**config.mk**
```make
export PLATFORM = ihp-sg13g2
export DESIGN_NAME = uart_rx_ctrl_flat
export DESIGN_NICKNAME = d
export VERILOG_FILES = /design/src/rtl/uart_rx_if.sv /design/src/rtl/uart_rx_ctrl.sv /design/src/flat_wrapper.sv
export SDC_FILE = /design/constraint.sdc
export NUM_CORES = 1
export LEC_CHECK = 0
export BUFFER_PORTS_ARGS = -buffer_cell sg13g2_buf_2
export CAP_MARGIN = 30
export CORE_MARGIN = 24
export CORE_UTILIZATION = 30
export CTS_CLUSTER_DIAMETER = 150
export CTS_CLUSTER_SIZE = 7
export DETAILED_ROUTE_END_ITERATION = 7
export PLACE_DENSITY = 0.54
export SYNTH_ARGS = -nofsm -noshare
export SYNTH_HDL_FRONTEND = slang
export SYNTH_SLANG_ARGS = --single-unit
```
**constraint.sdc**
```tcl
create_clock -name clk -period 2.63 [get_ports clk]
set_input_delay 0.3945 -clock clk [delete_from_list [all_inputs] [get_ports clk]]
set_output_delay 0.3945 -clock clk [all_outputs]
set_load 0.005 [all_outputs]
```
**src/rtl/uart_rx_if.sv**
```systemverilog
// UART receive front-end signal bundle.
// master drives the line and configuration; slave is the controller.
interface uart_rx_if #(
   parameter int PRESC_W = 6
);
   logic               RX_IN;
   logic [PRESC_W-1:0] Prescale;
   logic               PAR_EN;
   logic               PAR_TYP;
   logic               sampled_bit;
   logic               deser_en;
   logic               data_valid;
   logic               par_err;
   logic               stp_err;

   modport master (
      output RX_IN, Prescale, PAR_EN, PAR_TYP,
      input  sampled_bit, deser_en, data_valid, par_err, stp_err
   );

   modport slave (
      input  RX_IN, Prescale, PAR_EN, PAR_TYP,
      output sampled_bit, deser_en, data_valid, par_err, stp_err
   );
endinterface

```
**src/rtl/uart_rx_ctrl.sv**
```systemverilog
// UART receive controller: oversampling, 3-sample majority vote,
// frame sequencing and start/parity/stop checking.
module uart_rx_ctrl #(
   parameter int DATA_WIDTH = 8,
   parameter int PRESC_W    = 6
) (
   input  logic     clk,
   input  logic     rst_n,
   uart_rx_if.slave rx
);
   localparam int BCW = $clog2(DATA_WIDTH + 1);

   typedef enum logic [2:0] {
      IDLE, START, DATA, PARITY, STOP
   } state_t;

   state_t             state_q, state_d;
   logic [PRESC_W-1:0] p_q, edge_cnt;
   logic [PRESC_W-1:0] mid, last, pre;
   logic [BCW-1:0]     bit_cnt;
   logic [2:0]         smp;
   logic               vote, wrap, at_pre, par_mis;
   logic               sampled_q, acc, fail;
   logic               de_q, dv_q, pe_q, se_q;
   logic               de_d, dv_d, pe_d, se_d;

   assign mid    = p_q >> 1;
   assign last   = p_q - PRESC_W'(1);
   assign pre    = p_q - PRESC_W'(2);
   assign wrap   = (state_q != IDLE) && (edge_cnt == last);
   assign at_pre = (state_q != IDLE) && (edge_cnt == pre);
   assign vote   = (smp[0] & smp[1]) | (smp[0] & smp[2])
                 | (smp[1] & smp[2]);
   assign par_mis = vote ^ acc ^ rx.PAR_TYP;

   always_comb begin
      state_d = state_q;
      unique case (state_q)
         IDLE:    if (!rx.RX_IN) state_d = START;
         START:   if (wrap) state_d = sampled_q ? IDLE : DATA;
         DATA:    if (wrap && bit_cnt == BCW'(DATA_WIDTH - 1))
                     state_d = rx.PAR_EN ? PARITY : STOP;
         PARITY:  if (wrap) state_d = STOP;
         STOP:    if (wrap) state_d = IDLE;
         default: state_d = IDLE;
      endcase
   end

   // Decisions are taken one cycle early from the live vote so the
   // registered pulses line up with the edge_cnt == P-1 cycle.
   always_comb begin
      de_d = at_pre && (state_q == DATA);
      pe_d = at_pre && (state_q == PARITY) && par_mis;
      se_d = at_pre && (state_q == STOP) && !vote;
      dv_d = at_pre && (state_q == STOP) && vote && !fail;
   end

   always_ff @(posedge clk or negedge rst_n) begin
      if (!rst_n) state_q <= IDLE;
      else        state_q <= state_d;
   end

   always_ff @(posedge clk or negedge rst_n) begin
      if (!rst_n) begin
         p_q       <= '0;
         edge_cnt  <= '0;
         bit_cnt   <= '0;
         smp       <= '0;
         sampled_q <= 1'b1;
         acc       <= 1'b0;
         fail      <= 1'b0;
         de_q      <= 1'b0;
         dv_q      <= 1'b0;
         pe_q      <= 1'b0;
         se_q      <= 1'b0;
      end else begin
         de_q <= de_d;
         dv_q <= dv_d;
         pe_q <= pe_d;
         se_q <= se_d;
         if (state_q == IDLE) begin
            edge_cnt <= '0;
            bit_cnt  <= '0;
            acc      <= 1'b0;
            fail     <= 1'b0;
            if (!rx.RX_IN) p_q <= rx.Prescale;
         end else begin
            edge_cnt <= wrap ? '0 : edge_cnt + PRESC_W'(1);
            if (edge_cnt == mid - PRESC_W'(1)) smp[0] <= rx.RX_IN;
            if (edge_cnt == mid)               smp[1] <= rx.RX_IN;
            if (edge_cnt == mid + PRESC_W'(1)) smp[2] <= rx.RX_IN;
            if (edge_cnt == mid + PRESC_W'(2)) sampled_q <= vote;
            if (wrap && state_q == DATA) begin
               bit_cnt <= bit_cnt + BCW'(1);
               acc     <= acc ^ sampled_q;
            end
            if (pe_d) fail <= 1'b1;
         end
      end
   end

   assign rx.sampled_bit = sampled_q;
   assign rx.deser_en    = de_q;
   assign rx.data_valid  = dv_q;
   assign rx.par_err     = pe_q;
   assign rx.stp_err     = se_q;
endmodule

```
**src/flat_wrapper.sv**
```systemverilog
// flat-port wrapper written by rule: the top's interface ports become plain ports
module uart_rx_ctrl_flat 
#(
   parameter int DATA_WIDTH = 8,
   parameter int PRESC_W    = 6
)
  (clk, rst_n, rx_RX_IN, rx_Prescale, rx_PAR_EN, rx_PAR_TYP, rx_sampled_bit, rx_deser_en, rx_data_valid, rx_par_err, rx_stp_err);
  uart_rx_if #(.PRESC_W(PRESC_W)) rx_i ();
  input  logic clk;
  input  logic rst_n;
  input wire logic [$bits(rx_i.RX_IN)-1:0] rx_RX_IN;
  input wire logic [$bits(rx_i.Prescale)-1:0] rx_Prescale;
  input wire logic [$bits(rx_i.PAR_EN)-1:0] rx_PAR_EN;
  input wire logic [$bits(rx_i.PAR_TYP)-1:0] rx_PAR_TYP;
  output wire logic [$bits(rx_i.sampled_bit)-1:0] rx_sampled_bit;
  output wire logic [$bits(rx_i.deser_en)-1:0] rx_deser_en;
  output wire logic [$bits(rx_i.data_valid)-1:0] rx_data_valid;
  output wire logic [$bits(rx_i.par_err)-1:0] rx_par_err;
  output wire logic [$bits(rx_i.stp_err)-1:0] rx_stp_err;
  assign rx_i.RX_IN = rx_RX_IN;
  assign rx_i.Prescale = rx_Prescale;
  assign rx_i.PAR_EN = rx_PAR_EN;
  assign rx_i.PAR_TYP = rx_PAR_TYP;
  assign rx_sampled_bit = rx_i.sampled_bit;
  assign rx_deser_en = rx_i.deser_en;
  assign rx_data_valid = rx_i.data_valid;
  assign rx_par_err = rx_i.par_err;
  assign rx_stp_err = rx_i.stp_err;
  uart_rx_ctrl #(.DATA_WIDTH(DATA_WIDTH), .PRESC_W(PRESC_W)) u_core (.clk(clk), .rst_n(rst_n), .rx(rx_i));
endmodule
```
; Yosys cells after proc, flatten, opt, wreduce, memory -nomap -nowiden
; Index checks and enable logic that the tools add are counted.
[op_classes]
eq_ne = 16
bitwise_logic = 10
addsub = 7
n_reduce_logical = 23
muxes = 16
[op_table]
columns = operator, count
row1 = $eq 6x6->1, 5
row2 = $mux 3, 6
row3 = $pmux 3 s5, 1
row4 = $mux 6, 2
row5 = $logic_and 1x1->1, 11
row6 = $reduce_and 2->1, 5
row7 = $mux 4, 2
row8 = $ne 2x1->1 const B, 4
row9 = $add 5x1->6 const B, 1
row10 = $add 5x2->6 const B, 1
row11 = $add 6x1->6 const B, 1
row12 = $eq 3x2->1 const B, 2
row13 = $eq 6x5->1, 1
row14 = $sub 5x1->6 const B, 1
row15 = $sub 6x1->6 const B, 1
row16 = $sub 6x2->6 const B, 1
row17 = $reduce_and 5->1, 1
row18 = $add 4x1->4 const B, 1
row19 = $eq 4x3->1 const B, 1
row20 = $mux 1, 4
row21 = $reduce_bool 2->1, 2
row22 = $and 1x1->1, 3
row23 = $eq 3x1->1 const B, 1
row24 = $eq 3x3->1 const B, 1
row25 = other kinds (8), 13
[word_totals]
out_inout_bits = 5
input_bits = 11
elab_cells = 86
regBits = 29

; Logic depth before layout (Yosys ltp)
; Gate-level depths: netlist (run 1).
[depth]
word_depth = 8
mapped_depth = 8

; Worst setup path after synthesis (run 1)
; Ideal clock, no wire load.
[synth_timing]
kind = register to register
from = register u_core.edge_cnt[5]
to = register u_core.state_q[0]
required_ns = 2.510
setup_slack_ns = 1.460
t_arrival_ns = 1.051
path_buffers = 2
path_stages_with_launch = 9
cell_sequence = dfrbpq_1 buf_8 xor2_1 mux2_2 mux2_1 nand3_1 buf_4 or4_1 nand3b_1
[synth_via]
elab_chain_len = 5
[synth_rtl]
columns = item, line
row1 = start: declaration, uart_rx_ctrl.sv:18  ; logic [PRESC_W-1:0] p_q, edge_cnt;
row2 = start signal: assignment, uart_rx_ctrl.sv:88  ; edge_cnt <= wrap ? '0 : edge_cnt + PRESC_W'(1);
row3 = $eq 6x6->1 (*), uart_rx_ctrl.sv:30  ; assign wrap = (state_q != IDLE) && (edge_cnt == last);
row4 = $logic_and 1x1->1 (*), uart_rx_ctrl.sv:30
row5 = $logic_and 1x1->1, uart_rx_ctrl.sv:41  ; DATA: if (wrap && bit_cnt == BCW'(DATA_WIDTH - 1))
row6 = $ne 2x1->1 (no line), n/a
row7 = $reduce_and 5->1 (no line) (*), n/a
row8 = end signal: assignment, uart_rx_ctrl.sv:60  ; else state_q <= state_d;
row9 = end: declaration, uart_rx_ctrl.sv:17  ; state_t state_q, state_d;
; Every way passes the cells marked *; elsewhere a longest branch is shown, timed or not.
; A chain may end at the register's enable or synchronous reset.

; Final worst setup path (run 1)
[layout_timing]
from = register u_core.p_q[1]
to = register u_core.state_q[0]
[layout_via]
elab_chain_len = 6
[layout_rtl]
columns = item, line
row1 = start: declaration, uart_rx_ctrl.sv:18
row2 = start signal: assignment, uart_rx_ctrl.sv:86  ; if (!rx.RX_IN) p_q <= rx.Prescale;
row3 = $sub 6x1->6 (*), uart_rx_ctrl.sv:28  ; assign last = p_q - PRESC_W'(1);
row4 = $eq 6x6->1 (*), uart_rx_ctrl.sv:30
row5 = $logic_and 1x1->1 (*), uart_rx_ctrl.sv:30
row6 = $logic_and 1x1->1, uart_rx_ctrl.sv:41
row7 = $ne 2x1->1 (no line), n/a
row8 = $reduce_and 5->1 (no line) (*), n/a
; Marked as above.

==> results of run 1 <==
## final timing paths
path                                                  end                       from  cells after the start
setup / recovery            u_core.state_q[0]$_DFFE_PN0P_  u_core.p_q[1]$_DFFE_PN0P_                      7
max in group asynchronous    u_core.edge_cnt[2]$_DFF_PN0_                      rst_n                      3
hold reg to reg            u_core.rx.data_valid$_DFF_PN0_    u_core.fail$_DFFE_PN0P_                      1
hold / removal             u_core.rx.data_valid$_DFF_PN0_    u_core.fail$_DFFE_PN0P_                      1
min in group asynchronous       u_core.smp[1]$_DFFE_PN0P_                      rst_n                      1
setup reg to reg            u_core.state_q[0]$_DFFE_PN0P_  u_core.p_q[1]$_DFFE_PN0P_                      7
## power groups by stage
stage               clock network (mW)  logic (mW)  registers (mW)
floorplan                            0       0.819           0.872
global placement                     0       0.843           0.944
detailed placement                   0       0.841           0.947
CTS                              0.247       0.844           0.941
global route                     0.267       0.937           0.961
finish                           0.238       0.844           0.938
## cell families (layout without fill, tap and decap cells)
| logic type | after synthesis | after routing | share of synthesized area (%) |
|---|---|---|---|
| XOR/XNOR | 15 | 15 | 6.267 |
| buffers and inverters | 22 | 46 | 7.416 |
| multiplexers | 16 | 16 | 8.564 |
| AND/OR/NAND/NOR | 103 | 103 | 27.73 |
| flip-flops | 29 | 29 | 40.89 |
| AO/OA/AOI/OAI | 32 | 32 | 9.133 |
## worst reg2reg max path: stages (launching register included)
cell and delay, ns:
dfrbpq_1 0.20, buf_1 0.14, nor3_2 0.20, nand2b_1 0.10
mux2_1 0.16, nand3_1 0.30, or4_1 0.27, nand3b_1 0.05
## cells in the mapped netlist, types with 6 or more instances
master / number
a21oi_1: 14
and2_1: 6
nand3_1: 7
nand2_1: 7
nor2b_1: 20
nand2b_1: 10
nor2_1: 22
mux2_1: 12
inv_1: 8
xnor2_1: 10
o21ai_1: 9
or3_1: 6
dfrbpq_1: 29
## routing by layer
metal	wire [µm]	up-vias	part of all wire, %	GRT usage (%)
Metal5	0	-	0	0
Metal4	65	0	1.1	0
Metal3	2652	11	46	5.829
Metal2	3047	660	53	8.626
Metal1	-	809	-	-
## sequential cells by signal, summed over array words and instances, names as in the netlist
signal and flops:
u_core.edge_cnt 6, u_core.p_q 6, u_core.bit_cnt 4, u_core.smp 3, u_core.state_q 3, u_core.acc 1, u_core.fail 1, u_core.rx.data_valid 1
u_core.rx.deser_en 1, u_core.rx.par_err 1, u_core.rx.sampled_bit 1, u_core.rx.stp_err 1
## cell type report
cell class	count	share of cell area (%)
clock buffers	9	3.605
clock inverters	3	0.4507
inverters	8	1.202
multi-input cells	166	49.57
flip-flops and latches	29	39.21
repair buffers	26	5.959
## metrics by stage
step | hold WS (ns) | instance area, µm²
floorplan | 0.2352 | 3475
global placement | 0.2489 | 3476
CTS | 0.2601 | 3623
global route | 0.2813 | 3623
finish | 0.2589 | 3623
detailed placement | 0.2495 | 3476
==> flow_metrics.py, run 1 <==
metrics = {
    "place": {
        "dp_hpwl_um": 4419,
        "placed_cells": 229,
        "gp_congestion": 0.4823,
        "dp_slack_ns": 1.091,
        "io_buffers": 15,
    },
    "min_path": {
        "hold_class": "flop to flop",
    },
    "worst_setup_path": {
        "crit_chain": "buf_1 -> nor3_2 -> nand2b_1 -> mux2_1 -> nand3_1 -> or4_1 -> nand3b_1",
        "path_class": "flop to flop",
        "critical-path-top-delay-family": "simple AND/OR/NAND/NOR gates",
        "crit_path_max_fanout": 8,
        "crit_buf_inv": 1,
        "startpoint_type": "flop",
        "crit_arrival_ns": 1.64,
        "end_kind": "flop",
        "r2r_slack_ns": 1.09,
        "crit_required_ns": 2.73,
        "cpPeakStageDelay_ns": 0.30,
        "critPathSlowestCell": "nand3_1",
    },
    "yosys": {
        "ys_top_cells_by_area": "dfrbpq_1 41%, mux2_1 6.3%, nor2b_1 5.2%",
        "synthesis.nets": 228,
        "ys_ff_latch": 29,
        "yosys_warnings": 1,
        "syn_area_um2": 3475,
        "ys_seq_area_share_pct": 40.89,
        "synth_cell_types": 31,
        "syn_area_per_cell_um2": 16.01,
        "syn_inst": 217,
        "yosys.area.top_type_share_pct": 40.89,
        "synth_top_area_cell": "dfrbpq_1",
        "synthFlopType": "dfrbpq_1",
    },
    "global_route": {
        "grt_pass1_wl_um": 9410,
        "grt_max_degree": 9,
        "antenna_found_initial": 0,
        "track_usage_pct": 3.539,
        "gr-total-overflow": 0,
        "first_global_vias": 1539,
    },
    "cells_and_area": {
        "layout.cells.non_filler": 241,
        "seq_area_um2": 1421,
        "fin_nets": 251,
        "area_growth_pct": 4.282,
        "multi_input_comb_area_um2": 1796,
        "num-fill-cells": 723,
        "diodes": 0,
        "final_layout_size_suffix_gt1_share_pct": 13.28,
        "final_util_pct": 33.02,
        "mostFrequentLayoutCells": "29 x dfrbpq_1, 22 x nor2_1, 20 x nor2b_1",
        "final_common_cell": "dfrbpq_1",
    },
    "routing": {
        "dr.pass1.iters": 4,
        "drc": 0,
        "drt_iter0_markers": 83,
        "routed_via_density": 6.141,
        "vias": 1480,
        "wl_per_cell_um": 23.92,
        "drt_wl_total_um": 5765,
        "ant_nets": 0,
    },
    "power": {
        "power_density_nw_per_um2": 557.5,
        "total_power_mw": 2.020,
        "ir_worst_vdd_uv": 3886,
        "swShare_pct": 32.19,
        "p_int_mw": 1.369,
        "power_leakage_nw": 475.0,
        "seqPwrFrac_pct": 46.5,
        "pwr-share-clk_pct": 11.8,
        "p_comb_share_pct": 41.8,
        "p_sw_mw": 0.6504,
    },
    "floorplan": {
        "core_um2": 10970,
        "pin_count": 16,
        "die_h_um": 155.6,
        "initial_core_util_pct": 31.66,
        "die_w_um": 155.6,
        "tap_cells": 0,
        "design.die.area_um2": 24220,
        "num_rows": 27,
    },
    "run": {
        "max_cap_violations": 0,
    },
    "clocking": {
        "clkTransAtPathRegs_ns": 0.04,
        "post_cts_resized": 0,
        "postCtsHoldBufs": 0,
        "cts_tree": "done",
        "cts_setup_buffers": 0,
        "htree_num_levels": 3,
        "numCtsBuffers": 9,
        "clkSinkCount": 29,
        "cts_root_buffer": "buf_4",
        "ctsLongestPathBuffers": 2,
        "clkLatencyLatePin_ns": 0.22,
    },
    "timing": {
        "maxSlewViolCount": 0,
        "min_period_ns": 1.538,
        "worst_slew_pin_slew_ns": 0.4866,
        "fin_tns_setup_ns": 0,
        "drv_fanout": 0,
        "setup_viol_count_final": 0,
        "fin_crit_sh_pct": 58.49,
        "rsz0062_at_grt": "no",
        "clock_skew_ns": 0.005293,
        "fmax_ghz": 0.6500,
        "slew_headroom_pct": 80.59,
        "setup_slack_ns": 1.092,
        "finalHoldViolations": 0,
    },
    "status": {
        "status": "finished clean",
    },
}
No activity file was read; power rests on OpenSTA's default activity.
==> run 2: changes to the inputs <==
Settings changed: PLACE_DENSITY 0.54 to 0.55.
Clock period 2.63 ns to 1.4 ns, I/O delays scaled along.
==> flow_metrics.py, run 2 (synthesized netlist as in run 1, its figures left out) <==
metrics = {
    "clocking": {
        "clkLatencyLatePin_ns": 0.23,
        "cts_root_buffer": "buf_4",
        "cts_tree": "done",
        "postCtsHoldBufs": 0,
        "clkSinkCount": 29,
        "clkTransAtPathRegs_ns": 0.04,
        "numCtsBuffers": 9,
        "ctsLongestPathBuffers": 2,
        "htree_num_levels": 3,
    },
    "power": {
        "swShare_pct": 32.34,
        "power_leakage_nw": 467.5,
        "p_sw_mw": 1.251,
        "seqPwrFrac_pct": 45.6,
        "power_density_nw_per_um2": 1034,
        "p_comb_share_pct": 42.7,
        "total_power_mw": 3.868,
        "ir_worst_vdd_uv": 5854,
        "p_int_mw": 2.617,
        "pwr-share-clk_pct": 11.6,
    },
    "cells_and_area": {
        "mostFrequentLayoutCells": "27 x dfrbpq_1, 22 x nor2_1, 22 x buf_1",
        "final_layout_size_suffix_gt1_share_pct": 14.90,
        "final_common_cell": "dfrbpq_1",
        "final_cell_area_um2": 3741,
        "layout.cells.non_filler": 255,
        "diodes": 0,
        "final_util_pct": 34.09,
        "fin_nets": 265,
        "area_growth_pct": 7.676,
        "reg_top3": "u_core.edge_cnt (6), u_core.p_q (6), u_core.bit_cnt (4)",
    },
    "global_route": {
        "first_global_vias": 1587,
        "gr-total-overflow": 0,
        "track_usage_pct": 3.625,
        "antenna_found_initial": 0,
        "grt_max_degree": 9,
        "grt_pass1_wl_um": 9698,
    },
    "place": {
        "io_buffers": 15,
        "gp_congestion": 0.4671,
        "placed_cells": 239,
        "placed_area_um2": 3551,
        "dp_hpwl_um": 4570,
        "dp_slack_ns": 0.03757,
    },
    "timing": {
        "worst_slew_pin_slew_ns": 0.3314,
        "fmax_ghz": 0.7760,
        "finalHoldViolations": 0,
        "clock_skew_ns": 0.004167,
        "setup_slack_ns": 0.1113,
        "slew_headroom_pct": 86.78,
        "setup_viol_count_final": 0,
        "min_period_ns": 1.289,
        "drv_fanout": 0,
        "fin_crit_sh_pct": 92.05,
        "maxSlewViolCount": 0,
    },
    "floorplan": {
        "initial_core_util_pct": 31.66,
        "die_h_um": 155.6,
        "pin_count": 16,
        "num_rows": 27,
        "die_w_um": 155.6,
        "core_um2": 10970,
        "design.die.area_um2": 24220,
        "tap_cells": 0,
    },
    "routing": {
        "drc": 0,
        "drt_wl_total_um": 5915,
        "routed_via_density": 6.008,
        "vias": 1532,
        "ant_nets": 0,
        "dr.pass1.iters": 4,
        "wl_per_cell_um": 23.20,
        "drt_iter0_markers": 90,
    },
    "min_path": {
        "hold_class": "primary input to flop",
    },
    "worst_setup_path": {
        "end_kind": "flop",
        "startpoint_type": "flop",
        "path_class": "flop to flop",
        "crit_path_max_fanout": 4,
        "crit_arrival_ns": 1.40,
        "crit_required_ns": 1.51,
    },
    "run": {
        "max_cap_violations": 0,
    },
    "status": {
        "status": "finished clean",
    },
}
run 2: worst max-delay path, stage by stage (launching register included):
cell and delay (ns):
dfrbpq_1 0.23, xor2_1 0.19, mux2_2 0.22, mux2_2 0.14, nand3_1 0.10, buf_1 0.13, mux2_1 0.17
run 2: layer usage:
| metal | routed length [µm] | up-vias | track usage [%] | part of all wire, % |
|---|---|---|---|---|
| Metal2 | 3226 | 672 | 9.287 | 55 |
| Metal5 | 0 | - | 0 | 0 |
| Metal1 | - | 844 | - | - |
| Metal3 | 2605 | 16 | 5.596 | 44 |
| Metal4 | 83 | 0 | 0.03775 | 1.4 |
run 2: timing repair:
item,CTS,global route
resized for setup,0,5
setup buffers,0,4
setup endpoints to repair,0,14
run 2: final timing paths:
check / from / endpoint / slack [ns] / cells after the start
worst max-delay path: u_core.p_q[3]$_DFFE_PN0P_ / u_core.state_q[2]$_DFFE_PN0P_ / 0.11 / 6
worst min-delay path: rx_Prescale[2] / u_core.p_q[2]$_DFFE_PN0P_ / 0.17 / 2
worst max register to register: u_core.p_q[3]$_DFFE_PN0P_ / u_core.state_q[2]$_DFFE_PN0P_ / 0.11 / 6
worst min register to register: u_core.fail$_DFFE_PN0P_ / u_core.rx.data_valid$_DFF_PN0_ / 0.26 / 1
max in group asynchronous: rst_n / u_core.edge_cnt[4]$_DFF_PN0_ / 0.87 / 2
min in group asynchronous: rst_n / u_core.edge_cnt[3]$_DFF_PN0_ / 0.24 / 1
run 2: metrics by stage:
| stage | TNS, ns | hold WS [ns] |
|---|---|---|
| final | 0 | 0.1722 |
| after global routing | -0.005866 | 0.1539 |
| after CTS | 0 | 0.1619 |
| after detailed placement | 0 | 0.2442 |
| after global placement | 0 | 0.2444 |
| after floorplan | 0 | 0.2352 |
run 2: final cells by class:
| class | instances | area [µm²] |
|---|---|---|
| Multi-Input combinational cell | 166 | 1804 |
| Inverter | 8 | 43.55 |
| Fill cell | 719 | 7232 |
| Clock inverter | 3 | 16.33 |
| Sequential cell | 29 | 1424 |
| Timing Repair Buffer | 40 | 323.0 |
| Clock buffer | 9 | 130.6 |
run 2: power groups by stage:
stage	sequential, mW	clock [mW]	combinational, mW
final	1.76	0.450	1.65
after floorplan	1.64	0	1.54
after detailed placement	1.78	0	1.62
after global placement	1.77	0	1.62
after global routing	1.80	0.505	1.85
after CTS	1.76	0.466	1.62
